$ cat config.mk
export PLATFORM = ihp-sg13g2
export DESIGN_NAME = alu_cmd_dispatcher_flat
export DESIGN_NICKNAME = d
export VERILOG_FILES = /design/src/rtl/alu_cmd_dispatcher_if.sv /design/src/rtl/alu_cmd_dispatcher.sv /design/src/flat_wrapper.sv
export SDC_FILE = /design/constraint.sdc
export NUM_CORES = 1
export LEC_CHECK = 0
export BUFFER_PORTS_ARGS = -buffer_cell sg13g2_buf_2
export CELL_PAD_IN_SITES_DETAIL_PLACEMENT = 1
export CELL_PAD_IN_SITES_GLOBAL_PLACEMENT = 2
export CORE_MARGIN = 30
export CORE_UTILIZATION = 45
export CTS_BUF_LIST = sg13g2_buf_2
export DETAILED_ROUTE_END_ITERATION = 12
export PLACE_DENSITY = 0.93
export SYNTH_ARGS = -nofsm -noshare
export SYNTH_HDL_FRONTEND = slang
export SYNTH_SLANG_ARGS = --single-unit
export TNS_END_PERCENT = 50
$ cat constraint.sdc
create_clock -name clk -period 9.7 [get_ports clk]
set_input_delay 2.425 -clock clk [delete_from_list [all_inputs] [get_ports clk]]
set_output_delay 2.425 -clock clk [all_outputs]
set_load 0.01 [all_outputs]
$ cat src/rtl/alu_cmd_dispatcher_if.sv
// Command, ALU drive and response signals of the ALU command dispatcher.
// The dispatcher is the initiator of the ALU handshake and uses the master
// modport; upstream, the ALU and the response consumer use the slave modport.
interface alu_cmd_dispatcher_if;
  // upstream command
  logic        cmd_valid;
  logic        cmd_ready;
  logic [31:0] cmd_a;
  logic [31:0] cmd_b;
  logic [2:0]  cmd_op;
  logic        cmd_mode;
  logic        cmd_round;
  // ALU drive and return
  logic [31:0] alu_op_a;
  logic [31:0] alu_op_b;
  logic [2:0]  alu_op_code;
  logic        alu_mode_fp;
  logic        alu_round_mode;
  logic        alu_start;
  logic [31:0] alu_result;
  logic [4:0]  alu_flags;
  logic        alu_valid_out;
  // response and status
  logic        rsp_valid;
  logic        rsp_ready;
  logic [31:0] rsp_result;
  logic [4:0]  rsp_flags;
  logic        rsp_timeout;
  logic [4:0]  sticky_flags;
  logic        clr_sticky;
  logic        busy;

  modport master (
    input  cmd_valid, cmd_a, cmd_b, cmd_op, cmd_mode, cmd_round,
    output cmd_ready,
    output alu_op_a, alu_op_b, alu_op_code, alu_mode_fp, alu_round_mode, alu_start,
    input  alu_result, alu_flags, alu_valid_out,
    output rsp_valid, rsp_result, rsp_flags, rsp_timeout, sticky_flags, busy,
    input  rsp_ready, clr_sticky
  );

  modport slave (
    output cmd_valid, cmd_a, cmd_b, cmd_op, cmd_mode, cmd_round,
    input  cmd_ready,
    input  alu_op_a, alu_op_b, alu_op_code, alu_mode_fp, alu_round_mode, alu_start,
    output alu_result, alu_flags, alu_valid_out,
    input  rsp_valid, rsp_result, rsp_flags, rsp_timeout, sticky_flags, busy,
    output rsp_ready, clr_sticky
  );
endinterface

$ cat src/rtl/alu_cmd_dispatcher.sv
// ALU command dispatcher: buffers commands in a FIFO, issues them one at a
// time over the ALU start/valid_out handshake, captures each result into a
// valid/ready response register and accumulates sticky exception flags.
module alu_cmd_dispatcher #(
  parameter int unsigned DEPTH          = 4,
  parameter int unsigned TIMEOUT_CYCLES = 64
) (
  input logic                  clk,
  input logic                  rst,
  alu_cmd_dispatcher_if.master bus
);

  localparam int unsigned AW = $clog2(DEPTH);
  localparam int unsigned PW = AW + 1;
  localparam int unsigned CW = $clog2(TIMEOUT_CYCLES);

  typedef struct packed {
    logic [31:0] a;
    logic [31:0] b;
    logic [2:0]  op;
    logic        mode;
    logic        rnd;
  } cmd_t;

  typedef enum logic [1:0] {IDLE, ISSUE, DRAIN} state_t;

  state_t          state;
  cmd_t            mem [DEPTH];
  cmd_t            in_cmd;
  cmd_t            head;
  logic [PW-1:0]   wr_ptr;
  logic [PW-1:0]   rd_ptr;
  logic [CW-1:0]   tmo_cnt;
  logic            full;
  logic            empty;
  logic            push;

  // FIFO status; a full FIFO refuses a push even in a cycle that pops
  assign full  = (wr_ptr[AW] != rd_ptr[AW]) && (wr_ptr[AW-1:0] == rd_ptr[AW-1:0]);
  assign empty = (wr_ptr == rd_ptr);
  assign push  = bus.cmd_valid && !full;
  assign head  = mem[rd_ptr[AW-1:0]];

  assign in_cmd = '{a: bus.cmd_a, b: bus.cmd_b, op: bus.cmd_op,
                    mode: bus.cmd_mode, rnd: bus.cmd_round};

  assign bus.cmd_ready = !full;
  assign bus.busy      = (state != IDLE) || !empty;

  // FIFO storage write
  always_ff @(posedge clk) begin
    if (push) mem[wr_ptr[AW-1:0]] <= in_cmd;
  end

  // Issue sequencing, response capture, sticky flags and FIFO pointers
  always_ff @(posedge clk or posedge rst) begin
    if (rst) begin
      state              <= IDLE;
      wr_ptr             <= '0;
      rd_ptr             <= '0;
      tmo_cnt            <= '0;
      bus.alu_op_a       <= '0;
      bus.alu_op_b       <= '0;
      bus.alu_op_code    <= '0;
      bus.alu_mode_fp    <= 1'b0;
      bus.alu_round_mode <= 1'b0;
      bus.alu_start      <= 1'b0;
      bus.rsp_valid      <= 1'b0;
      bus.rsp_result     <= '0;
      bus.rsp_flags      <= '0;
      bus.rsp_timeout    <= 1'b0;
      bus.sticky_flags   <= '0;
    end else begin
      if (push) wr_ptr <= wr_ptr + PW'(1);
      if (bus.rsp_valid && bus.rsp_ready) bus.rsp_valid <= 1'b0;
      if (bus.clr_sticky) bus.sticky_flags <= '0;

      case (state)
        IDLE: begin
          // rsp_valid gating guarantees a capture never overwrites a response
          if (!empty && !bus.rsp_valid) begin
            rd_ptr             <= rd_ptr + PW'(1);
            bus.alu_op_a       <= head.a;
            bus.alu_op_b       <= head.b;
            bus.alu_op_code    <= head.op;
            bus.alu_mode_fp    <= head.mode;
            bus.alu_round_mode <= head.rnd;
            bus.alu_start      <= 1'b1;
            tmo_cnt            <= '0;
            state              <= ISSUE;
          end
        end
        ISSUE: begin
          if (bus.alu_valid_out) begin
            bus.rsp_result   <= bus.alu_result;
            bus.rsp_flags    <= bus.alu_flags;
            bus.rsp_timeout  <= 1'b0;
            bus.rsp_valid    <= 1'b1;
            // a same-cycle clear loses to the newly captured flags
            bus.sticky_flags <= bus.clr_sticky ? bus.alu_flags
                                               : (bus.sticky_flags | bus.alu_flags);
            bus.alu_start    <= 1'b0;
            state            <= DRAIN;
          end else if (tmo_cnt == CW'(TIMEOUT_CYCLES - 1)) begin
            bus.rsp_result   <= '0;
            bus.rsp_flags    <= '0;
            bus.rsp_timeout  <= 1'b1;
            bus.rsp_valid    <= 1'b1;
            bus.alu_start    <= 1'b0;
            state            <= DRAIN;
          end else begin
            tmo_cnt <= tmo_cnt + CW'(1);
          end
        end
        DRAIN: begin
          // wait for the ALU to drop valid_out before the next issue
          if (!bus.alu_valid_out) state <= IDLE;
        end
        default: state <= IDLE;
      endcase
    end
  end

endmodule

$ cat src/flat_wrapper.sv
// flat-port wrapper written by rule: the top's interface ports become plain ports
module alu_cmd_dispatcher_flat 
#(
  parameter int unsigned DEPTH          = 4,
  parameter int unsigned TIMEOUT_CYCLES = 64
)
  (clk, rst, bus_cmd_valid, bus_cmd_a, bus_cmd_b, bus_cmd_op, bus_cmd_mode, bus_cmd_round, bus_cmd_ready, bus_alu_op_a, bus_alu_op_b, bus_alu_op_code, bus_alu_mode_fp, bus_alu_round_mode, bus_alu_start, bus_alu_result, bus_alu_flags, bus_alu_valid_out, bus_rsp_valid, bus_rsp_result, bus_rsp_flags, bus_rsp_timeout, bus_sticky_flags, bus_busy, bus_rsp_ready, bus_clr_sticky);
  alu_cmd_dispatcher_if bus_i ();
  input logic clk;
  input logic rst;
  input wire logic [$bits(bus_i.cmd_valid)-1:0] bus_cmd_valid;
  input wire logic [$bits(bus_i.cmd_a)-1:0] bus_cmd_a;
  input wire logic [$bits(bus_i.cmd_b)-1:0] bus_cmd_b;
  input wire logic [$bits(bus_i.cmd_op)-1:0] bus_cmd_op;
  input wire logic [$bits(bus_i.cmd_mode)-1:0] bus_cmd_mode;
  input wire logic [$bits(bus_i.cmd_round)-1:0] bus_cmd_round;
  output wire logic [$bits(bus_i.cmd_ready)-1:0] bus_cmd_ready;
  output wire logic [$bits(bus_i.alu_op_a)-1:0] bus_alu_op_a;
  output wire logic [$bits(bus_i.alu_op_b)-1:0] bus_alu_op_b;
  output wire logic [$bits(bus_i.alu_op_code)-1:0] bus_alu_op_code;
  output wire logic [$bits(bus_i.alu_mode_fp)-1:0] bus_alu_mode_fp;
  output wire logic [$bits(bus_i.alu_round_mode)-1:0] bus_alu_round_mode;
  output wire logic [$bits(bus_i.alu_start)-1:0] bus_alu_start;
  input wire logic [$bits(bus_i.alu_result)-1:0] bus_alu_result;
  input wire logic [$bits(bus_i.alu_flags)-1:0] bus_alu_flags;
  input wire logic [$bits(bus_i.alu_valid_out)-1:0] bus_alu_valid_out;
  output wire logic [$bits(bus_i.rsp_valid)-1:0] bus_rsp_valid;
  output wire logic [$bits(bus_i.rsp_result)-1:0] bus_rsp_result;
  output wire logic [$bits(bus_i.rsp_flags)-1:0] bus_rsp_flags;
  output wire logic [$bits(bus_i.rsp_timeout)-1:0] bus_rsp_timeout;
  output wire logic [$bits(bus_i.sticky_flags)-1:0] bus_sticky_flags;
  output wire logic [$bits(bus_i.busy)-1:0] bus_busy;
  input wire logic [$bits(bus_i.rsp_ready)-1:0] bus_rsp_ready;
  input wire logic [$bits(bus_i.clr_sticky)-1:0] bus_clr_sticky;
  assign bus_i.cmd_valid = bus_cmd_valid;
  assign bus_i.cmd_a = bus_cmd_a;
  assign bus_i.cmd_b = bus_cmd_b;
  assign bus_i.cmd_op = bus_cmd_op;
  assign bus_i.cmd_mode = bus_cmd_mode;
  assign bus_i.cmd_round = bus_cmd_round;
  assign bus_cmd_ready = bus_i.cmd_ready;
  assign bus_alu_op_a = bus_i.alu_op_a;
  assign bus_alu_op_b = bus_i.alu_op_b;
  assign bus_alu_op_code = bus_i.alu_op_code;
  assign bus_alu_mode_fp = bus_i.alu_mode_fp;
  assign bus_alu_round_mode = bus_i.alu_round_mode;
  assign bus_alu_start = bus_i.alu_start;
  assign bus_i.alu_result = bus_alu_result;
  assign bus_i.alu_flags = bus_alu_flags;
  assign bus_i.alu_valid_out = bus_alu_valid_out;
  assign bus_rsp_valid = bus_i.rsp_valid;
  assign bus_rsp_result = bus_i.rsp_result;
  assign bus_rsp_flags = bus_i.rsp_flags;
  assign bus_rsp_timeout = bus_i.rsp_timeout;
  assign bus_sticky_flags = bus_i.sticky_flags;
  assign bus_busy = bus_i.busy;
  assign bus_i.rsp_ready = bus_rsp_ready;
  assign bus_i.clr_sticky = bus_clr_sticky;
  alu_cmd_dispatcher #(.DEPTH(DEPTH), .TIMEOUT_CYCLES(TIMEOUT_CYCLES)) u_core (.clk(clk), .rst(rst), .bus(bus_i));
endmodule
==> flow_summary.ini, run 1 <==
[floorplan]
die_area_sq_mm = 0.106
ioPinCount = 228
die_width_um = 326
start_util_pct = 45.3
core.rowCount = 70
core_sq_mm = 0.0701
die_height_um = 326
floorplan.tapcells = 0

[run_status]
outcome = finished, violations left
failing_checks = max-fanout violations

[sta]
tns_ns = 0
worstMarginPinSlew_ns = 0.535
final_worst_path_period_share_pct = 40.6
clock-skew-final_ns = 0.0291
rsz0062_at_grt = no
timing.fmax_mhz = 254
max_slew_margin_pct = 78.6
fanout_violations = 1
slew_violations = 0
timing.final.crit_period_ns = 3.94
timing.final.hold_violations = 0
fin_hold_ws_ns = 0.297
setup_viol = 0

[drt]
routed_wire_length_per_instance_um = 32.8
drt_iter0_drc = 288
detailroute.wirelength.metal4_um = 273
final_antenna_net_count = 0
routed_via_density = 5.58
via_count = 10031
firstDrtPassIters = 4
metal2_length_mm = 32.4
route.final.wire_length_mm = 59.0
drt_drc_violations_left = 0
routed-wl-metal3_mm = 26.3

[synthesis]
synth.top_cells.by_area = sg13g2_dfrbpq_1, sg13g2_mux2_1, sg13g2_mux4_1, sg13g2_buf_8, sg13g2_o21ai_1
yosys.cell_count.top_type = sg13g2_dfrbpq_1
combinational_family_with_the_most_area_after_synthesis = multiplexers
yosys.area_share.simple_pct = 2.15
synthesis.area_sq_mm = 0.0317
synth_compound_area_share_pct = 1.61
yosys.area_share.xor_xnor_pct = 0.412
synth_cells = 1083
synth-seq-cells = 404
seq_area_frac_synth_pct = 62.4
post-synth-top-area-cell = sg13g2_dfrbpq_1
synthFlopType = sg13g2_dfrbpq_1
yosys.cell_types.count = 32
synth.mux.area_fraction_pct = 28.1
synth_largest_type_area_fraction_pct = 62.4
synth-warning-count = 1
most_used_standard_cells_in_the_synthesized_netlist = sg13g2_dfrbpq_1, sg13g2_mux2_1, sg13g2_mux4_1
syn_area_per_cell_sq_um = 29.3

[placement]
place_area_sq_mm = 0.0352
post-dp-hpwl_mm = 45.3
place.gp.congestion = 0.548
count_of_port_buffers_added_during_placement = 227

[clock_network]
cts_resized = 0
cts.reportedPaths.clkPinSlew_ns = 0.06
holdBufCountCts = 0
number_of_sinks_driven_by_the_clock_tree = 404
tritoncts = done
cts_buffers = 114
clk_latency_ns = 0.57
number_of_h_tree_levels = 4
cts_setup_buffers = 0
cts_max_path_buffers = 3
cts-root-buf = sg13g2_buf_2

[setup_path]
cp.required_ns = 7.28
crit_path_end_kind = primary output
startpoint_type = register
cp_cell_sequence = xnor2_1, nand3b_1, or3_1, buf_2
crit_arrival_ns = 1.51
path_delay_family = simple AND/OR/NAND/NOR gates
setup.worst_path.class = register to primary output
path_max_fanout = 7
cpMaxStageDelayCell = sg13g2_dfrbpq_1
critPathMaxStageDelay_ns = 0.31
worstPathBufferInverterCount = 1

[power]
clock_power_share_pct = 11.1
switchingPower_mw = 1.46
internal_power_mw = 4.85
vdd_drop_max_uv = 3220
p_comb_share_pct = 30.3
power_switching_share_pct = 23.1
total_leakage_power_nw = 2150
pwr_cell_area_mw_per_mm2 = 172
power.sequential.fraction_pct = 58.6

[cells_and_area]
syn2layout_area_growth_pct = 15.4
drive_above_1_share_pct = 20.4
post-route-cell-area_sq_mm = 0.0366
num-nets-final = 1847
postLayoutCoreUtil_pct = 52.2
insertedDiodeCount = 0

[global_routing]
maximum_number_of_pins_on_one_net_before_global_route_repair = 17
vias_in_the_first_global_route = 11570
initial_antenna_violation_count = 1
globalRouteTotalUtil_pct = 7.14
grt_remaining_overflow = 0
grt_pass1_wl_mm = 88.1

[job]
drv.max_cap_violation_count = 0

[min_path]
hp-class = register to register
## layout make-up
cell class / count / area, sq um
Tie cell: 276 / 2000
Inverter: 54 / 294
Timing Repair Buffer: 332 / 2820
Clock inverter: 51 / 288
Multi-Input combinational cell: 553 / 10200
Fill cell: 4243 / 33500
Sequential cell: 404 / 19800
Clock buffer: 129 / 1170
## power by group through the flow
stage               Sequential (mW)  Clock [mW]  Combinational, mW
floorplan                      3.68           0               1.54
global placement               3.71           0               1.89
finish                         3.70       0.700               1.91
detailed placement             3.75           0               1.93
global route                   3.77       0.778               2.07
CTS                            3.71       0.703               1.95
## routing by layer
layer | GRT usage, % | vias to the layer above | share of wire (%)
Metal3 | 11.8 | 41 | 45
Metal5 | 0 | - | 0.024
Metal1 | - | 5369 | -
Metal2 | 17.3 | 4619 | 55
Metal4 | 0 | 2 | 0.46
## worst min-delay path: stages, from the launching register on
cell,delay [ns]
sg13g2_dfrbpq_1,0.19
sg13g2_inv_1,0.03
sg13g2_o21ai_1,0.05
## flip-flops by register name (all words and copies together), names as in the netlist
name / flops
u_core.rd_ptr: 3
u_core.bus.alu_round_mode: 1
u_core.tmo_cnt: 6
u_core.bus.rsp_result: 32
u_core.bus.rsp_valid: 1
u_core.wr_ptr: 3
u_core.bus.alu_start: 1
u_core.bus.rsp_flags: 5
u_core.state: 2
u_core.mem: 276
u_core.bus.sticky_flags: 5
u_core.bus.alu_op_a: 32
u_core.bus.alu_op_b: 32
u_core.bus.rsp_timeout: 1
u_core.bus.alu_op_code: 3
u_core.bus.alu_mode_fp: 1
## final timing paths
kind | from | endpoint | slack (ns) | cells past startpoint
min in group asynchronous | rst | u_core.bus.alu_op_b[5]$_DFFE_PP0P_ | 2.16 | 2
min reg2reg | u_core.bus.sticky_flags[0]$_DFF_PP0_ | u_core.bus.sticky_flags[0]$_DFF_PP0_ | 0.30 | 2
max reg2reg | u_core.rd_ptr[0]$_DFFE_PP0P_ | u_core.bus.alu_op_b[0]$_DFFE_PP0P_ | 7.00 | 7
min | u_core.bus.sticky_flags[0]$_DFF_PP0_ | u_core.bus.sticky_flags[0]$_DFF_PP0_ | 0.30 | 2
max | u_core.rd_ptr[1]$_DFFE_PP0P_ | bus_busy | 5.76 | 4
max in group asynchronous | rst | u_core.bus.rsp_result[4]$_DFFE_PP0P_ | 6.19 | 7
## stage by stage
| stage | power [mW] | std cells | worst slack, ns |
|---|---|---|---|
| floorplan | 5.22 | 1358 | 4.88 |
| finish | 6.31 | 1799 | 5.76 |
| detailed placement | 5.68 | 1619 | 5.30 |
| global route | 6.61 | 1799 | 5.52 |
| global placement | 5.60 | 1619 | 5.33 |
| CTS | 6.36 | 1799 | 5.67 |
## layout by cell type, fill, tap and decap left out, types with 2 or more instances in the layout
master,n
sg13g2_a21oi_1,4
sg13g2_a221oi_1,3
sg13g2_and2_1,4
sg13g2_buf_1,105
sg13g2_buf_2,356
sg13g2_dfrbpq_1,404
sg13g2_inv_1,99
sg13g2_inv_2,6
sg13g2_mux2_1,347
sg13g2_mux4_1,69
sg13g2_nand2_1,40
sg13g2_nand2b_1,3
sg13g2_nand3_1,2
sg13g2_nand3b_1,5
sg13g2_nand4_1,5
sg13g2_nor2_1,3
sg13g2_nor2b_1,2
sg13g2_nor3_2,3
sg13g2_nor4_2,2
sg13g2_o21ai_1,45
sg13g2_tiehi,276
sg13g2_xnor2_1,6
sg13g2_xor2_1,3
## logic make-up (layout without fill, tap and decap cells)
group,Yosys count,in the layout
AO/OA/AOI/OAI,54,54
XOR/XNOR,9,9
buffers and inverters,125,566
flip-flops,404,404
multiplexers,416,416
other,1,276
AND/OR/NAND/NOR,74,74
No activity file was read; power rests on OpenSTA's default activity.
==> run 2: changes to the inputs <==
--- a/config.mk
+++ b/config.mk
@@ -5,14 +5,15 @@
 export SDC_FILE = /design/constraint.sdc
 export NUM_CORES = 1
 export LEC_CHECK = 0
+export ABC_AREA = 1
 export BUFFER_PORTS_ARGS = -buffer_cell sg13g2_buf_2
 export CELL_PAD_IN_SITES_DETAIL_PLACEMENT = 1
 export CELL_PAD_IN_SITES_GLOBAL_PLACEMENT = 2
 export CORE_MARGIN = 30
-export CORE_UTILIZATION = 45
+export CORE_UTILIZATION = 36
 export CTS_BUF_LIST = sg13g2_buf_2
 export DETAILED_ROUTE_END_ITERATION = 12
-export PLACE_DENSITY = 0.93
+export PLACE_DENSITY = 0.9
 export SYNTH_ARGS = -nofsm -noshare
 export SYNTH_HDL_FRONTEND = slang
 export SYNTH_SLANG_ARGS = --single-unit
==> constraint.sdc (replaced) <==
create_clock -name clk -period 3.4 [get_ports clk]
set_input_delay 0.85 -clock clk [delete_from_list [all_inputs] [get_ports clk]]
set_output_delay 0.85 -clock clk [all_outputs]
set_load 0.01 [all_outputs]
==> flow_summary.ini, run 2 <==
[run_status]
outcome = finished, violations left
failing_checks = max-fanout violations

[synthesis]
yosys.cell_types.count = 22
synth.top_cells.by_area = sg13g2_dfrbpq_1, sg13g2_nand2_1, sg13g2_nand3_1, sg13g2_o21ai_1, sg13g2_nor2_1
most_used_standard_cells_in_the_synthesized_netlist = sg13g2_nand2_1, sg13g2_dfrbpq_1, sg13g2_nand3_1
synthFlopType = sg13g2_dfrbpq_1
combinational_family_with_the_most_area_after_synthesis = simple AND/OR/NAND/NOR gates
syn_area_per_cell_sq_um = 16.4
synth_cells = 2012
synth-warning-count = 1
synth-seq-cells = 404
synth_largest_type_area_fraction_pct = 59.8
synthesis.area_sq_mm = 0.0331
yosys.cell_count.top_type = sg13g2_nand2_1
synth.mux.area_fraction_pct = 0
seq_area_frac_synth_pct = 59.8
synth_compound_area_share_pct = 8.07
post-synth-top-area-cell = sg13g2_dfrbpq_1
yosys.area_share.xor_xnor_pct = 0.395
yosys.area_share.simple_pct = 25.1

[sta]
tns_ns = 0
max_slew_margin_pct = 81.0
layout_setup_ws_ns = 0.795
slew_violations = 0
setup_viol = 0
timing.final.hold_violations = 0
clock-skew-final_ns = 0.0344
worstMarginPinSlew_ns = 0.477
fanout_violations = 1
final_worst_path_period_share_pct = 76.6
timing.fmax_mhz = 384
rsz0062_at_grt = no
timing.final.crit_period_ns = 2.60
fin_hold_ws_ns = 0.293

[clock_network]
cts-root-buf = sg13g2_buf_2
clk_latency_ns = 0.65
cts_max_path_buffers = 3
holdBufCountCts = 0
tritoncts = done
cts_buffers = 119
cts.reportedPaths.clkPinSlew_ns = 0.06
cts_resized = 0
number_of_sinks_driven_by_the_clock_tree = 404
number_of_h_tree_levels = 4
cts_setup_buffers = 0

[global_routing]
vias_in_the_first_global_route = 16799
grt_remaining_overflow = 0
grt_busiest_layer = Metal2
use_metal2_pct = 19.0
grt_pass1_wl_mm = 120
grt_use_metal3_pct = 12.6
globalRouteTotalUtil_pct = 7.73
metal4_usage_pct = 0
maximum_number_of_pins_on_one_net_before_global_route_repair = 17
initial_antenna_violation_count = 0

[floorplan]
die_height_um = 363
start_util_pct = 36.2
floorplan.tapcells = 0
core_sq_mm = 0.0914
core.rowCount = 80
die_area_sq_mm = 0.132
ioPinCount = 228
die_width_um = 363

[cells_and_area]
num-nets-final = 2823
mostFrequentLayoutCells = sg13g2_nand2_1, sg13g2_dfrbpq_1, sg13g2_buf_2
commonest_non_fill_non_tap_cell_in_the_layout = sg13g2_nand2_1
insertedDiodeCount = 0
post-route-cell-area_sq_mm = 0.0389
postLayoutCoreUtil_pct = 42.6
syn2layout_area_growth_pct = 17.7
drive_above_1_share_pct = 14.1
flip_flop_count_of_the_largest_register_after_layout = 276
fillers = 6539

[power]
pwr_cell_area_mw_per_mm2 = 449
vdd_drop_max_uv = 5940
total_leakage_power_nw = 3170

[setup_path]
critical_path.startpoint = u_core.wr_ptr[1]$_DFFE_PP0P_
cp.required_ns = 2.55
worstReg2RegStart = u_core.wr_ptr[1]$_DFFE_PP0P_
r2r_cells = 8
startpoint_type = register
setup.worst_path.end = bus_busy
reg2reg_setup_slack_ns = 1.27
crit_path_end_kind = primary output
setup.worst_path.class = register to primary output
path_max_fanout = 8
crit-reg2reg-capture = u_core.bus.alu_op_a[18]$_DFFE_PP0P_
crit_arrival_ns = 1.75

[drt]
route.final.wire_length_mm = 78.5
drt_drc_violations_left = 0
routed_wire_length_per_instance_um = 28.2
via_count = 15226
firstDrtPassIters = 6
drt_iter0_drc = 610
routed_via_density = 5.47
final_antenna_net_count = 0

[placement]
placement.setup.worst_slack_ns = 1.11
place.gp.congestion = 0.546
post-dp-hpwl_mm = 61.1
count_of_port_buffers_added_during_placement = 227
place_area_sq_mm = 0.0374

[job]
drv.max_cap_violation_count = 0

[min_path]
hp-class = register to register
[run 2: cell count changes in the layout (fill, tap and decap cells not counted), sizes merged, moves of 123 or more]
cell   previous run  this run
nand2            40       610
nor2              3       153
nand3             2       220
o21ai            45       182
mux2            347         0
buf             461       584
[run 2: routing by layer]
| metal | vias to the layer above | wire, um |
|---|---|---|
| Metal5 | - | 22 |
| Metal4 | 2 | 646 |
| Metal3 | 104 | 34400 |
| Metal2 | 7047 | 43500 |
| Metal1 | 8073 | - |
[run 2: critical path, stage by stage (launching register included)]
cell and delay (ns):
sg13g2_dfrbpq_1 0.36, sg13g2_xnor2_1 0.17, sg13g2_nand3_1 0.32, sg13g2_nand2b_1 0.16, sg13g2_buf_2 0.10
[run 2: cell type report]
type,count,area [sq um],area share [%]
Inverter,131,713,1.83
Tie cell,276,2000,5.15
Clock buffer,129,1170,3.01
Sequential cell,404,19800,50.8
Multi-Input combinational cell,1324,11100,28.5
Timing Repair Buffer,455,3760,9.65
Clock inverter,65,381,0.979
[run 2: power breakdown]
part	internal [mW]	switching [mW]
registers	9.42	0.732
clock network	0.804	1.28
logic	1.87	3.39
total	12.1	5.40
[run 2: cells by family (layout without fill, tap and decap cells)]
| group | after synthesis | count (layout) |
|---|---|---|
| other | 1 | 276 |
| and+or+nand+nor | 1062 | 1062 |
| buffers and inverters | 283 | 780 |
| AOI/OAI and AO/OA | 253 | 253 |
| xor gates and xnor gates | 9 | 9 |
| DFF | 404 | 404 |
[run 2: worst min-delay path by stage]
stage / start / end / slack, ns / cells after the start
detailed placement: u_core.mem[2][48]$_DFFE_PP_ / u_core.mem[2][48]$_DFFE_PP_ / 0.28 / 2
finish: u_core.mem[2][48]$_DFFE_PP_ / u_core.mem[2][48]$_DFFE_PP_ / 0.29 / 2
global route: bus_cmd_b[27] / u_core.mem[3][32]$_DFFE_PP_ / 0.15 / 3
global placement: u_core.mem[2][22]$_DFFE_PP_ / u_core.mem[2][22]$_DFFE_PP_ / 0.28 / 2
floorplan: u_core.mem[2][0]$_DFFE_PP_ / u_core.mem[2][0]$_DFFE_PP_ / 0.27 / 2
CTS: bus_rsp_ready / u_core.bus.rsp_valid$_DFF_PP0_ / 0.25 / 2
[run 2: per-stage QoR]
stage | power [mW] | cells
2_1_floorplan | 13.5 | 2287
3_3_place_gp | 15.3 | 2590
3_5_place_dp | 15.6 | 2590
4_1_cts | 17.6 | 2784
5_1_grt | 18.7 | 2784
6_report | 17.5 | 2784
==> run 3: changes to the inputs <==
==> constraint.sdc (replaced) <==
create_clock -name clk -period 2.1 [get_ports clk]
set_input_delay 0.525 -clock clk [delete_from_list [all_inputs] [get_ports clk]]
set_output_delay 0.525 -clock clk [all_outputs]
set_load 0.01 [all_outputs]
==> flow_summary.ini, run 3 (synthesized netlist as in run 2, its figures left out) <==
[setup_path]
critPathMaxStageDelay_ns = 0.20
path_max_fanout = 2
worstPathBufferInverterCount = 2
crit_arrival_ns = 1.54
cpMaxStageDelayCell = sg13g2_dfrbpq_2
setup.worst_path.class = register to primary output
cp.required_ns = 1.57
cp_cell_sequence = xnor2_1, nand3_1, buf_1, nand2b_2, buf_8
startpoint_type = register
crit_path_end_kind = primary output
path_delay_family = simple AND/OR/NAND/NOR gates

[sta]
rsz0062_at_grt = yes
worstMarginPinSlew_ns = 0.471
timing.final.hold_violations = 0
tns_ns = 0
fanout_violations = 1
slew_violations = 0
layout_setup_ws_ns = 0.0329
timing.final.crit_period_ns = 2.07
fin_hold_ws_ns = 0.266
clock-skew-final_ns = 0.0376
setup_viol = 0
final_worst_path_period_share_pct = 98.4
timing.fmax_mhz = 484
max_slew_margin_pct = 81.2

[global_routing]
initial_antenna_violation_count = 1
vias_in_the_first_global_route = 17296
globalRouteTotalUtil_pct = 7.93
grt_remaining_overflow = 0
grt_pass1_wl_mm = 123
maximum_number_of_pins_on_one_net_before_global_route_repair = 17

[drt]
detailroute.wirelength.metal4_um = 861
routed_wire_length_per_instance_um = 28.0
via_count = 15967
routed-wl-metal3_mm = 34.7
drt_drc_violations_left = 0
route.final.wire_length_mm = 82.3
final_antenna_net_count = 0
metal2_length_mm = 46.7
top_layer_used_by_detailed_routing = Metal5
drt_iter0_drc = 706
routed_via_density = 5.43
firstDrtPassIters = 5

[floorplan]
ioPinCount = 228
die_area_sq_mm = 0.132
floorplan.tapcells = 0
start_util_pct = 36.2
core_sq_mm = 0.0914
die_width_um = 363
core.rowCount = 80
die_height_um = 363

[cells_and_area]
num-nets-final = 2981
mostFrequentLayoutCells = sg13g2_nand2_1, sg13g2_dfrbpq_1, sg13g2_buf_2
finalNonFillerCells = 2943
commonest_non_fill_non_tap_cell_in_the_layout = sg13g2_nand2_1
syn2layout_area_growth_pct = 24.8
insertedDiodeCount = 0
drive_above_1_share_pct = 14.4
flip_flop_count_of_the_largest_register_after_layout = 276

[clock_network]
cts-root-buf = sg13g2_buf_2
tritoncts = done
cts_max_path_buffers = 3
cts_buffers = 115
number_of_sinks_driven_by_the_clock_tree = 404
clk_latency_ns = 0.66
cts.reportedPaths.clkPinSlew_ns = 0.06
number_of_h_tree_levels = 4

[placement]
place.gp.congestion = 0.544
count_of_port_buffers_added_during_placement = 227
post-dp-hpwl_mm = 62.0
place.detailed.instances = 2616
placement.setup.worst_slack_ns = 0.334

[min_path]
hp-class = primary input to async pin

[run_status]
failing_checks = max-fanout violations
outcome = finished, violations left

[power]
total_leakage_power_nw = 3040
post-layout-total-power_mw = 29.0
vdd_drop_max_uv = 11500
pwr_cell_area_mw_per_mm2 = 702

[job]
drv.max_cap_violation_count = 0
-- run 3: changes by cell type in the layout (fill, tap and decap cells not counted), sizes merged --
cell | previous run | this run
inv | 196 | 193
dlygate4sd3 | 0 | 111
buf | 584 | 635
-- run 3: final cells by class --
class	instances	area [sq um]
Tie cell	276	2000
Fill cell	6511	50200
Timing Repair Buffer	617	6110
Inverter	131	717
Clock buffer	129	1170
Clock inverter	62	348
Multi-Input combinational cell	1324	11100
Sequential cell	404	19800
-- run 3: worst reg2reg max path: stages, from the launching register on --
cell,delay [ns]
sg13g2_dfrbpq_2,0.20
sg13g2_xnor2_1,0.10
sg13g2_nand3_1,0.18
sg13g2_buf_1,0.11
sg13g2_buf_1,0.07
sg13g2_buf_1,0.08
sg13g2_buf_1,0.07
sg13g2_buf_1,0.07
sg13g2_buf_1,0.07
sg13g2_buf_1,0.08
sg13g2_buf_1,0.07
sg13g2_buf_1,0.06
sg13g2_buf_1,0.07
sg13g2_nand3_1,0.05
sg13g2_buf_4,0.12
sg13g2_buf_8,0.11
sg13g2_buf_8,0.10
sg13g2_buf_2,0.12
sg13g2_nand2_1,0.08
sg13g2_o21ai_1,0.05
-- run 3: final timing paths --
| kind | start | slack (ns) | endpoint | cells after the start |
|---|---|---|---|---|
| setup / recovery | u_core.rd_ptr[0]$_DFFE_PP0P_ | 0.03 | bus_busy | 5 |
| hold / removal | rst | 0.27 | u_core.bus.rsp_result[27]$_DFFE_PP0P_ | 3 |
| setup reg to reg | u_core.rd_ptr[0]$_DFFE_PP0P_ | 0.08 | u_core.bus.alu_op_a[22]$_DFFE_PP0P_ | 19 |
| hold reg to reg | u_core.bus.alu_op_a[30]$_DFFE_PP0P_ | 0.29 | u_core.bus.alu_op_a[30]$_DFFE_PP0P_ | 2 |
| max in group asynchronous | rst | 1.38 | u_core.bus.alu_op_a[14]$_DFFE_PP0P_ | 5 |
| min in group clk | u_core.bus.alu_op_a[30]$_DFFE_PP0P_ | 0.29 | u_core.bus.alu_op_a[30]$_DFFE_PP0P_ | 2 |
-- run 3: power breakdown --
group          internal, mW  switching, mW  total, mW
Combinational          3.49           5.73       9.22
Sequential             15.3           1.14       16.4
Clock                  1.29           2.05       3.34
Total                  20.0           8.92       29.0
-- run 3: repair_timing --
item,in CTS,in global routing
pin swaps,3,4
gates resized for setup,6,24
hold endpoints to repair,59,217
setup buffers,20,8
setup endpoints to repair,1,81
hold buffers,53,58
-- run 3: metrics by stage --
stage / instance area (sq um) / utilization, %
floorplan: 35100 / -
global placement: 37600 / 41.1
detailed placement: 37600 / 41.1
CTS: 40200 / 43.9
global route: 41300 / 45.1
finish: 41300 / 45.1
-- run 3: per-layer routing --
metal / vias to the layer above / GRT usage [%]
Metal5: - / 0
Metal4: 2 / 0
Metal3: 149 / 12.4
Metal2: 7407 / 20.0
Metal1: 8409 / -
